==> src/rtl/mem_arbiter.sv <==
// Shares one single-ported RAM between instruction fetch and data access: data priority with an
// instruction starvation guard. Define MEM_ARBITER_LLSC_EN to add LL/SC link tracking.
module mem_arbiter #(
    parameter int unsigned STARVE_LIMIT = 4,
    parameter int unsigned ADDR_W       = 32
) (
    input  logic              CLK,
    input  logic              nRST,
    input  logic              iREN,
    input  logic [ADDR_W-1:0] iaddr,
    output logic              iwait,
    output logic [ADDR_W-1:0] iload,
    input  logic              dREN,
    input  logic              dWEN,
    input  logic [ADDR_W-1:0] daddr,
    input  logic [ADDR_W-1:0] dstore,
    input  logic              datomic,
    output logic              dwait,
    output logic [ADDR_W-1:0] dload,
    output logic              ramREN,
    output logic              ramWEN,
    output logic [ADDR_W-1:0] ramaddr,
    output logic [ADDR_W-1:0] ramstore,
    input  logic [ADDR_W-1:0] ramload,
    input  logic [1:0]        ramstate
);

    localparam int unsigned CNT_W = 4;
    localparam logic [CNT_W-1:0] LIMIT = CNT_W'(STARVE_LIMIT);
    localparam logic [1:0] RAM_ACCESS = 2'd2;

    typedef enum logic [1:0] {
        IDLE,
        IGRANT,
        DGRANT
    } state_t;

    state_t           state;
    state_t           state_next;
    logic [CNT_W-1:0] starve_cnt;
    logic             d_req;
    logic             i_done;
    logic             d_done;
    logic             sc_op;
    logic             sc_fail;

    assign d_req = dREN | dWEN;

`ifdef MEM_ARBITER_LLSC_EN
    logic              link_valid;
    logic [ADDR_W-1:0] link_addr;
    logic              link_hit;
    logic              ll_op;

    assign link_hit = link_valid && (link_addr == daddr);
    assign ll_op    = dREN & datomic;
    assign sc_op    = dWEN & datomic;
    assign sc_fail  = sc_op & ~link_hit;

    // Link register: set by LL, consumed by a successful SC, broken by a plain store to it.
    always_ff @(posedge CLK or negedge nRST) begin
        if (!nRST) begin
            link_valid <= 1'b0;
            link_addr  <= '0;
        end else if (d_done) begin
            if (ll_op) begin
                link_valid <= 1'b1;
                link_addr  <= daddr;
            end else if (sc_op) begin
                if (link_hit) begin
                    link_valid <= 1'b0;
                end
            end else if (dWEN && (link_addr == daddr)) begin
                link_valid <= 1'b0;
            end
        end
    end
`else
    logic unused_datomic;

    assign unused_datomic = datomic;
    assign sc_op          = 1'b0;
    assign sc_fail        = 1'b0;
`endif

    always_ff @(posedge CLK or negedge nRST) begin
        if (!nRST) begin
            state <= IDLE;
        end else begin
            state <= state_next;
        end
    end

    // Data grants made while fetch waits; saturates so fetch wins the next arbitration.
    always_ff @(posedge CLK or negedge nRST) begin
        if (!nRST) begin
            starve_cnt <= '0;
        end else if (!iREN || i_done) begin
            starve_cnt <= '0;
        end else if (d_done && (starve_cnt < LIMIT)) begin
            starve_cnt <= starve_cnt + CNT_W'(1);
        end
    end

    // Grant sequencing, RAM drive and same-cycle completion signalling.
    always_comb begin
        state_next = state;
        ramREN     = 1'b0;
        ramWEN     = 1'b0;
        ramaddr    = '0;
        ramstore   = '0;
        iwait      = 1'b1;
        dwait      = 1'b1;
        iload      = '0;
        dload      = '0;
        i_done     = 1'b0;
        d_done     = 1'b0;

        case (state)
            IDLE: begin
                if (d_req && (starve_cnt < LIMIT)) begin
                    state_next = DGRANT;
                end else if (iREN) begin
                    state_next = IGRANT;
                end else if (d_req) begin
                    state_next = DGRANT;
                end
            end

            IGRANT: begin
                if (!iREN) begin
                    state_next = IDLE;
                end else begin
                    ramREN  = 1'b1;
                    ramaddr = iaddr;
                    if (ramstate == RAM_ACCESS) begin
                        iwait      = 1'b0;
                        iload      = ramload;
                        i_done     = 1'b1;
                        state_next = IDLE;
                    end
                end
            end

            DGRANT: begin
                if (!d_req) begin
                    state_next = IDLE;
                end else if (sc_fail) begin
                    // Failed SC never touches the RAM.
                    dwait      = 1'b0;
                    d_done     = 1'b1;
                    state_next = IDLE;
                end else begin
                    ramREN   = dREN;
                    ramWEN   = dWEN;
                    ramaddr  = daddr;
                    ramstore = dstore;
                    if (ramstate == RAM_ACCESS) begin
                        dwait      = 1'b0;
                        dload      = sc_op ? ADDR_W'(1) : ramload;
                        d_done     = 1'b1;
                        state_next = IDLE;
                    end
                end
            end

            default: begin
                state_next = IDLE;
            end
        endcase
    end

endmodule

==> config.mk <==
export PLATFORM = ihp-sg13g2
export DESIGN_NAME = mem_arbiter
export DESIGN_NICKNAME = d
export VERILOG_FILES = /design/src/rtl/mem_arbiter.sv
export SDC_FILE = /design/constraint.sdc
export NUM_CORES = 1
export LEC_CHECK = 0
export ABC_AREA = 1
export BUFFER_PORTS_ARGS = -buffer_cell sg13g2_buf_2
export CORE_MARGIN = 20
export CORE_UTILIZATION = 28
export CTS_CLUSTER_DIAMETER = 120
export DETAILED_ROUTE_END_ITERATION = 7
export GPL_ROUTABILITY_DRIVEN = 0
export MAX_ROUTING_LAYER = Metal4
export PLACE_DENSITY = 0.79
export SYNTH_ARGS = -nofsm -noshare
export SYNTH_HDL_FRONTEND = slang
export SYNTH_SLANG_ARGS = --single-unit
==> constraint.sdc <==
create_clock -name CLK -period 0.82 [get_ports CLK]
set_input_delay 0.082 -clock CLK [delete_from_list [all_inputs] [get_ports CLK]]
set_output_delay 0.082 -clock CLK [all_outputs]
set_load 0.02 [all_outputs]
==> out/results.ini, run 1 <==
[worst_setup_path]
r2r-end=starve_cnt[0]$_DFFE_PN0P_
crit_chain=inv_2, nand2_2, nor2_2, nand2_2, buf_8, buf_16, nor2_2, buf_8
r2r-start=state[0]$_DFFE_PN0P_
crit_start=state[0]$_DFFE_PN0P_
setup.worst_path.end_class=output pin
cp.required_ns=0.74
reg2reg_slack_ns=-0.19
cpMaxStageDelayCell=dfrbpq_2
arrival_ns=1.08
reg2reg_depth=9
crit_fanout=8
slowest_delay_ns=0.19
crit_path_start_kind=flop
crit_type=reg -> out

[drt]
vias=2961
wl_per_cell_um=28.8
wl_metal2_mm=9.80
wl_metal4_um=889
via_per_inst=4.98
ant_nets=0
wirelength_mm=17.1
firstDrtPassIters=4
drc=0
drtIter0Drc=201
wl_metal3_mm=6.40

[placed_design]
dp_cells=582
place_hpwl_mm=13.4
port_buffers=266
place_area_um2=5280

[global_routing]
antenna_found_initial=0
grt_max_degree=9
grt_usage_pct=16.0
grt_overflow=0
top_usage_layer=Metal2
grt_util_metal2_pct=32.2
use_metal3_pct=15.8
grt_pass1_wl_mm=22.0
grt_pass1_vias=2810
grtUsagemetal4_pct=0

[power_and_ir_drop]
powerDensity_nw_per_um2=698
p_sw_share_pct=41.3
power_frac_seq_pct=9.6
peakVddDrop_v=0.0130
p_int_mw=2.90
comb_power_share_pct=86.3
p_leak_nw=202
pwr-share-clk_pct=4.1
switchingPower_mw=2.04

[layout]
area_delta_synth_final_pct=184
antenna_cells=0
layout_common_cells=233 x buf_2, 68 x inv_1, 67 x nor2_2
final_nets=732
final_cells=594
stdcell_area_um2=7080
final_common_cell=buf_2
num-fill-cells=295
drive_above_1_share_pct=74.1

[worst_hold_path]
hp-class=in -> async

[floorplanning]
core_um2=8530
ios=268
die_area_um2=18100
dieWidth_um=134
fp.dieH_um=134
tap_cells=0
start_util_pct=29.3
rows=24

[sta]
setup_ws_ns=-0.338
period_needed_ns=1.16
fin_crit_sh_pct=141
fmax_mhz=864
slew_violations=0
rsz0062_at_grt=true
skew_ns=0.00233
setup_violations=136
hold_violations=0
drv_fanout=0
worst_pin_slew_ns=0.176
slew_headroom_pct=93.0

[clocking]
clk_pin_slew_ns=0.03
clkSinkCount=6
cts_tree=built
h-tree-depth=1
clk_latency_ns=0.16
hold_buffers=0
cts_root_buf=buf_4
cts_made_buffers=3
cts_buffer_depth=2

[synthesis]
yosysWarningCount=1
synthDistinctLibCells=20
synth_nets=429
synth_area_leaders=nor2_1 20%, inv_1 15%, nor2b_1 13%
syn-cell-area_um2=2500
avgSynthCellArea_um2=8.53
ys_ff_latch=6
synth_ff_type=dfrbpq_1
synthesis.instances=293
synth_top_cell_area_share_pct=19.8
ys_seq_area_share_pct=11.8
synth_top_area_cell=nor2_1

[outcome]
violations=negative setup slack
status=finished, violations left

[run]
cap_viol_max_count=0

[per-layer routing]
layer	up-vias	part of all wire (%)
Metal5	-	0
Metal4	0	5.2
Metal3	131	37
Metal2	1375	57
Metal1	1455	-
[cells in the mapped netlist, types with 3 or more instances]
library cell and n:
buf_4 7, nand2_1 43, nor2_2 3, dfrbpq_1 6, o21ai_1 34, nand3_1 5
buf_2 6, inv_1 71, buf_1 4, nor2b_1 35, nor2_1 68
[power by group through the flow]
stage          sequential, mW  combinational (mW)  clock [mW]
5_1_grt                 0.478                4.46       0.220
2_1_floorplan           0.466                1.34           0
6_report                0.475                4.27       0.201
3_3_place_gp            0.468                2.52           0
3_5_place_dp            0.472                2.57           0
4_1_cts                 0.474                3.49       0.204
[timing repair]
action,4_1_cts,5_1_grt
setup buffers,10,1
pin swaps,8,9
endpoints found under the setup margin,135,137
gates resized for setup,138,53
[cells by family (layout without fill, tap and decap cells)]
logic type | Yosys count | after routing | synth area share (%)
AO/OA/AOI/OAI | 35 | 35 | 12.8
AND/OR/NAND/NOR | 161 | 161 | 51.1
buffers and inverters | 89 | 390 | 23.2
XOR/XNOR | 2 | 2 | 1.16
flip-flops | 6 | 6 | 11.8
[worst max-delay path: cells and delay by family, from the launching register on]
family                 cells  cell delay (ns)
AND/OR/NAND/NOR            4             0.37
buffers and inverters      4             0.34
flip-flops                 1             0.19
[layout make-up]
class | count | area, µm² | share of cell area (%)
timing repair buffer | 315 | 4230 | 59.8
multi-input combinational | 198 | 2080 | 29.4
inverter | 72 | 430 | 6.07
sequential | 6 | 298 | 4.20
clock buffer | 3 | 43.5 | 0.615
[state kept, by name (all words and copies together) (netlist names)]
name        cells
starve_cnt      4
state           2
[stage by stage]
step	power (mW)	setup slack, ns	TNS (ns)	hold WS, ns	util (%)
after floorplan	1.81	-0.0439	-2.35	0.179	-
after global placement	2.99	-0.122	-7.85	0.279	61.9
after detailed placement	3.04	-0.165	-13.75	0.281	61.9
after CTS	4.17	-0.274	-32.20	0.157	75.3
after global routing	5.16	-0.403	-44.24	0.158	83.0
final	4.95	-0.338	-36.21	0.154	83.0
[worst max-delay path by stage]
stage,endpoint,depth (start not counted)
3_3_place_gp,dload[7],7
6_report,dload[4],8
3_5_place_dp,dload[7],7
2_1_floorplan,dload[10],7
4_1_cts,iload[23],8
5_1_grt,iload[19],8
(Power assumes the default switching activity.)
==> run 2: changes to the inputs <==
--- a/config.mk
+++ b/config.mk
@@ -14,6 +14,7 @@
 export GPL_ROUTABILITY_DRIVEN = 0
 export MAX_ROUTING_LAYER = Metal4
 export PLACE_DENSITY = 0.79
+export SETUP_SLACK_MARGIN = 0.02
 export SYNTH_ARGS = -nofsm -noshare
 export SYNTH_HDL_FRONTEND = slang
 export SYNTH_SLANG_ARGS = --single-unit
==> out/results.ini, run 2 (same netlist as run 1, synthesis figures left out) <==
[outcome]
status=finished, violations left
violations=negative setup slack

[layout]
final_nets=736  ; +0.55%
final_cells=598  ; +0.67%
layout_common_cells=236 x buf_2, 68 x inv_1, 60 x nor2_2
stdcell_area_um2=6930  ; -2.2%
top_register=starve_cnt
largest_register_ffs=4  ; unchanged
drive_above_1_share_pct=70.9  ; -3.2 points
antenna_cells=0  ; unchanged
reg_top3=starve_cnt: 4 flops, state: 2 flops
final_common_cell=buf_2
area_delta_synth_final_pct=177
utilization_pct=81.2  ; -1.8 points

[drt]
wl_per_cell_um=30.7  ; +6.9%
dr.max_layer_used=Metal4
via_per_inst=5.22  ; +4.7%
wl_metal2_mm=9.75  ; -0.47%
firstDrtPassIters=4  ; unchanged
wl_metal4_mm=1.39  ; +57%
drc=0  ; unchanged
vias=3120  ; +5.4%
ant_nets=0  ; unchanged
wl_metal3_mm=7.24  ; +13%
drtIter0Drc=308  ; +53%
wirelength_mm=18.4  ; +7.6%

[floorplanning]
tap_cells=0  ; unchanged
ios=268  ; unchanged
start_util_pct=29.3  ; unchanged
fp.dieH_um=134  ; unchanged
rows=24  ; unchanged
core_um2=8530  ; unchanged
die_area_um2=18100  ; unchanged
dieWidth_um=134  ; unchanged

[power_and_ir_drop]
peakVddDrop_v=0.00802  ; -38%
powerDensity_nw_per_um2=682  ; -2.3%
p_leak_nw=203  ; +0.85%
fin_total_pwr_mw=4.73  ; -4.4%

[clocking]
h-tree-depth=1  ; unchanged
clk_pin_slew_ns=0.03  ; about the same
cts_buffer_depth=2  ; unchanged
clk_latency_ns=0.16  ; about the same
cts_root_buf=buf_4
cts_made_buffers=3  ; unchanged
cts_tree=built
clkSinkCount=6  ; unchanged
hold_buffers=0  ; unchanged

[sta]
rsz0062_at_grt=true
setup_violations=136  ; unchanged
fin_setup_tns_ns=-31.29  ; +4.92 ns
fin_crit_sh_pct=135  ; -6.3 points
skew_ns=0.00409  ; +0.00176 ns
setup_ws_ns=-0.286  ; +0.0515 ns
hold_violations=0  ; unchanged
fmax_mhz=904  ; +4.7%
period_needed_ns=1.11  ; -0.0515 ns
worst_pin_slew_ns=0.169  ; -0.00674 ns
holdWs_ns=0.153  ; -0.00130 ns
slew_violations=0  ; unchanged
slew_headroom_pct=93.3  ; +0.27 points
drv_fanout=0  ; unchanged

[worst_setup_path]
crit_type=reg -> out
arrival_ns=1.02  ; -0.06 ns
setup.worst_path.end_class=output pin
cp.required_ns=0.74  ; about the same
crit_fanout=7  ; -1
crit_path_start_kind=flop

[global_routing]
grt_max_degree=9  ; unchanged
grt_usage_pct=16.3  ; +0.29 points
grt_pass1_vias=2814  ; +0.14%
antenna_found_initial=0  ; unchanged
grt_pass1_wl_mm=22.3  ; +1.5%
grt_overflow=0  ; unchanged

[placed_design]
dp_slack_ns=-0.149  ; +0.0161 ns
place_hpwl_mm=13.7  ; +2.3%
place_area_um2=5330  ; +1.0%
port_buffers=266  ; unchanged
dp_cells=586  ; +0.69%

[worst_hold_path]
hp-class=in -> async

[run]
cap_viol_max_count=0  ; unchanged

==> run 2: cell type report <==
| type | count | area [µm²] |
|---|---|---|
| timing repair buffer | 319 | 4140 |
| multi-input combinational | 198 | 2010 |
| fill | 327 | 1610 |
| inverter | 72 | 430 |
| sequential | 6 | 298 |
| clock buffer | 3 | 43.5 |
==> run 2: final timing paths <==
kind / cells past startpoint / startpoint / slack [ns] / endpoint
setup / recovery: 8 / state[1]$_DFFE_PN0P_ / -0.29 / iload[8]
hold / removal: 1 / nRST / 0.15 / state[0]$_DFFE_PN0P_
setup reg to reg: 9 / state[0]$_DFFE_PN0P_ / -0.12 / starve_cnt[2]$_DFFE_PN0P_
hold reg to reg: 1 / starve_cnt[3]$_DFFE_PN0P_ / 0.29 / starve_cnt[3]$_DFFE_PN0P_
max in group asynchronous: 1 / nRST / 0.64 / starve_cnt[0]$_DFFE_PN0P_
min in group CLK: 4 / iREN / 0.23 / state[0]$_DFFE_PN0P_
==> run 2: repair_timing <==
action	CTS	global route
setup endpoints to repair	136	137
pin swaps	11	6
gates cloned	0	0
resized for setup	108	57
setup buffers	14	2
==> run 2: power by group <==
part           switching (mW)  internal [mW]
clock                  0.0656          0.133
sequential             0.0233          0.453
combinational            1.92           2.13
==> run 2: critical path, cell delays in order (launching register included) <==
cell and delay [ns]:
dfrbpq_2 0.20, inv_2 0.03, nand3_1 0.08, buf_4 0.11
nor2_2 0.08, inv_4 0.08, buf_8 0.10, nor2_2 0.07
buf_2 0.12
==> run 2: per-layer routing <==
metal | vias up | track usage [%]
Metal5 | - | -
Metal4 | 0 | 0.266
Metal3 | 211 | 16.8
Metal2 | 1443 | 31.5
Metal1 | 1466 | -
==> run 3: changes to the inputs <==
--- a/config.mk
+++ b/config.mk
@@ -18,3 +18,4 @@
 export SYNTH_ARGS = -nofsm -noshare
 export SYNTH_HDL_FRONTEND = slang
 export SYNTH_SLANG_ARGS = --single-unit
+export TNS_END_PERCENT = 20
==> out/results.ini, run 3 (same netlist as run 1, synthesis figures left out) <==
[sta]
slew_violations=0  ; unchanged
fin_setup_tns_ns=-32.60  ; -1.31 ns
setup_ws_ns=-0.325  ; -0.0387 ns
skew_ns=0.00319  ; -0.000906 ns
holdWs_ns=0.155  ; +0.00239 ns
fmax_mhz=873  ; -3.4%
hold_violations=0  ; unchanged
period_needed_ns=1.14  ; +0.0387 ns
worst_pin_slew_ns=0.178  ; +0.00873 ns
setup_violations=136  ; unchanged
fin_crit_sh_pct=140  ; +4.7 points
drv_fanout=0  ; unchanged
rsz0062_at_grt=true
slew_headroom_pct=92.9  ; -0.35 points

[run]
cap_viol_max_count=0  ; unchanged

[power_and_ir_drop]
comb_power_share_pct=83.8  ; -1.9 points
pwr-share-clk_pct=4.8  ; +0.6 points
powerDensity_nw_per_um2=676  ; -0.89%
peakVddDrop_v=0.00729  ; -9.0%
p_int_mw=2.31  ; -15%
p_leak_nw=222  ; +9.2%
p_sw_share_pct=44.9  ; +2.4 points
switchingPower_mw=1.88  ; -6.6%
power_frac_seq_pct=11.3  ; +1.2 points

[layout]
antenna_cells=0  ; unchanged
top_register=starve_cnt
multi_input_comb_area_um2=1920  ; -4.7%
final_cells=599  ; +0.17%
area_delta_synth_final_pct=147
layout_common_cells=254 x buf_2, 69 x inv_1, 45 x nor2_2
largest_register_ffs=4  ; unchanged
reg_top3=starve_cnt: 4 flops, state: 2 flops
drive_above_1_share_pct=65.8  ; -5.1 points
num-fill-cells=402  ; +23%
final_common_cell=buf_2
seqCellArea_um2=298  ; unchanged
stdcell_area_um2=6180  ; -11%
final_nets=737  ; +0.14%

[worst_setup_path]
cp.required_ns=0.74  ; about the same
r2r-start=state[0]$_DFFE_PN0P_
arrival_ns=1.06  ; +0.04 ns
slowest_delay_ns=0.19  ; about the same
reg2reg_slack_ns=-0.10  ; +0.02 ns
crit_fanout=6  ; -1
crit_path_start_kind=flop
crit_type=reg -> out
cp_top_family=buffers and inverters
r2r-end=starve_cnt[0]$_DFFE_PN0P_
reg2reg_depth=8  ; -1
cp_num_buf_inv=6  ; +1
setup.worst_path.end_class=output pin
cpMaxStageDelayCell=dfrbpq_2
crit_chain=inv_2, nand2_2, nor2_2, buf_2, inv_4, buf_8, buf_1, nor2b_1, buf_2
cp_common_cell=buf_2

[placed_design]
dp_cells=585  ; -0.17%
place_hpwl_mm=12.9  ; -5.7%
place_area_um2=5390  ; +1.2%
port_buffers=266  ; unchanged

[floorplanning]
die_area_um2=18100  ; unchanged
rows=24  ; unchanged
dieWidth_um=134  ; unchanged
fp.dieH_um=134  ; unchanged
start_util_pct=29.3  ; unchanged
ios=268  ; unchanged
tap_cells=0  ; unchanged
core_um2=8530  ; unchanged

[drt]
vias=2915  ; -6.6%
drc=0  ; unchanged
wl_metal2_mm=8.93  ; -8.4%
wl_per_cell_um=27.3  ; -11%
ant_nets=0  ; unchanged
firstDrtPassIters=4  ; unchanged
drtIter0Drc=168  ; -45%
wirelength_mm=16.4  ; -11%
wl_metal4_um=861  ; -38%
wl_metal3_mm=6.57  ; -9.3%
via_per_inst=4.87  ; -6.7%

[global_routing]
grt_max_degree=9  ; unchanged
grt_pass1_vias=2666  ; -5.3%
antenna_found_initial=0  ; unchanged
grt_overflow=0  ; unchanged
grt_usage_pct=14.8  ; -1.4 points
grt_pass1_wl_mm=20.3  ; -8.9%

[clocking]
clk_latency_ns=0.16  ; about the same
cts_made_buffers=3  ; unchanged
hold_buffers=0  ; unchanged
cts_buffer_depth=2  ; unchanged
cts_root_buf=buf_4
cts_tree=built
h-tree-depth=1  ; unchanged
clk_pin_slew_ns=0.03  ; about the same
clkSinkCount=6  ; unchanged

[outcome]
status=finished, violations left
violations=negative setup slack

[worst_hold_path]
hp-class=in -> async

[run 3: cell count changes in the layout (fill, tap and decap cells not counted), sizes merged]
cell  previous run  this run
buf            322       323
[run 3: layout make-up]
cell class                      instances  share of cell area (%)
Timing Repair Buffer                  320                    56.9
Multi-Input combinational cell        198                    31.0
Inverter                               72                    6.54
Sequential cell                         6                    4.81
Clock buffer                            3                   0.704
[run 3: routing by layer]
layer	share of wire [%]	global-route usage (%)
Metal4	5.3	0.0266
Metal5	0	-
Metal2	55	28.3
Metal3	40	15.8
[run 3: worst max-delay path by stage]
stage,from,end,slack (ns),cells after the start
floorplan,state[1]$_DFFE_PN0P_,iload[10],-0.02,7
CTS,state[0]$_DFFE_PN0P_,ramstore[6],-0.31,9
finish,state[0]$_DFFE_PN0P_,ramstore[6],-0.32,9
global placement,state[0]$_DFFE_PN0P_,ramstore[19],-0.15,7
global route,state[0]$_DFFE_PN0P_,ramstore[6],-0.40,9
detailed placement,state[0]$_DFFE_PN0P_,ramstore[17],-0.23,7
[run 3: what timing repair did]
item | 4_1_cts | 5_1_grt
pin swaps | 1 | 4
setup endpoints to repair | 136 | 137
setup buffers | 11 | 4
resized for setup | 52 | 39
[run 3: stage by stage]
step | setup slack [ns] | total power, mW | util, %
6_report | -0.325 | 4.18 | 72.4
5_1_grt | -0.397 | 4.39 | 72.4
4_1_cts | -0.309 | 3.78 | 68.0
3_5_place_dp | -0.233 | 3.10 | 63.2
3_3_place_gp | -0.151 | 3.04 | 63.2
2_1_floorplan | -0.0238 | 1.80 | -
[run 3: power by group through the flow]
stage,clock network [mW],logic (mW),registers (mW)
final,0.202,3.51,0.474
after detailed placement,0,2.62,0.471
after global routing,0.217,3.69,0.475
after floorplan,0,1.34,0.466
after CTS,0.209,3.10,0.473
after global placement,0,2.57,0.468
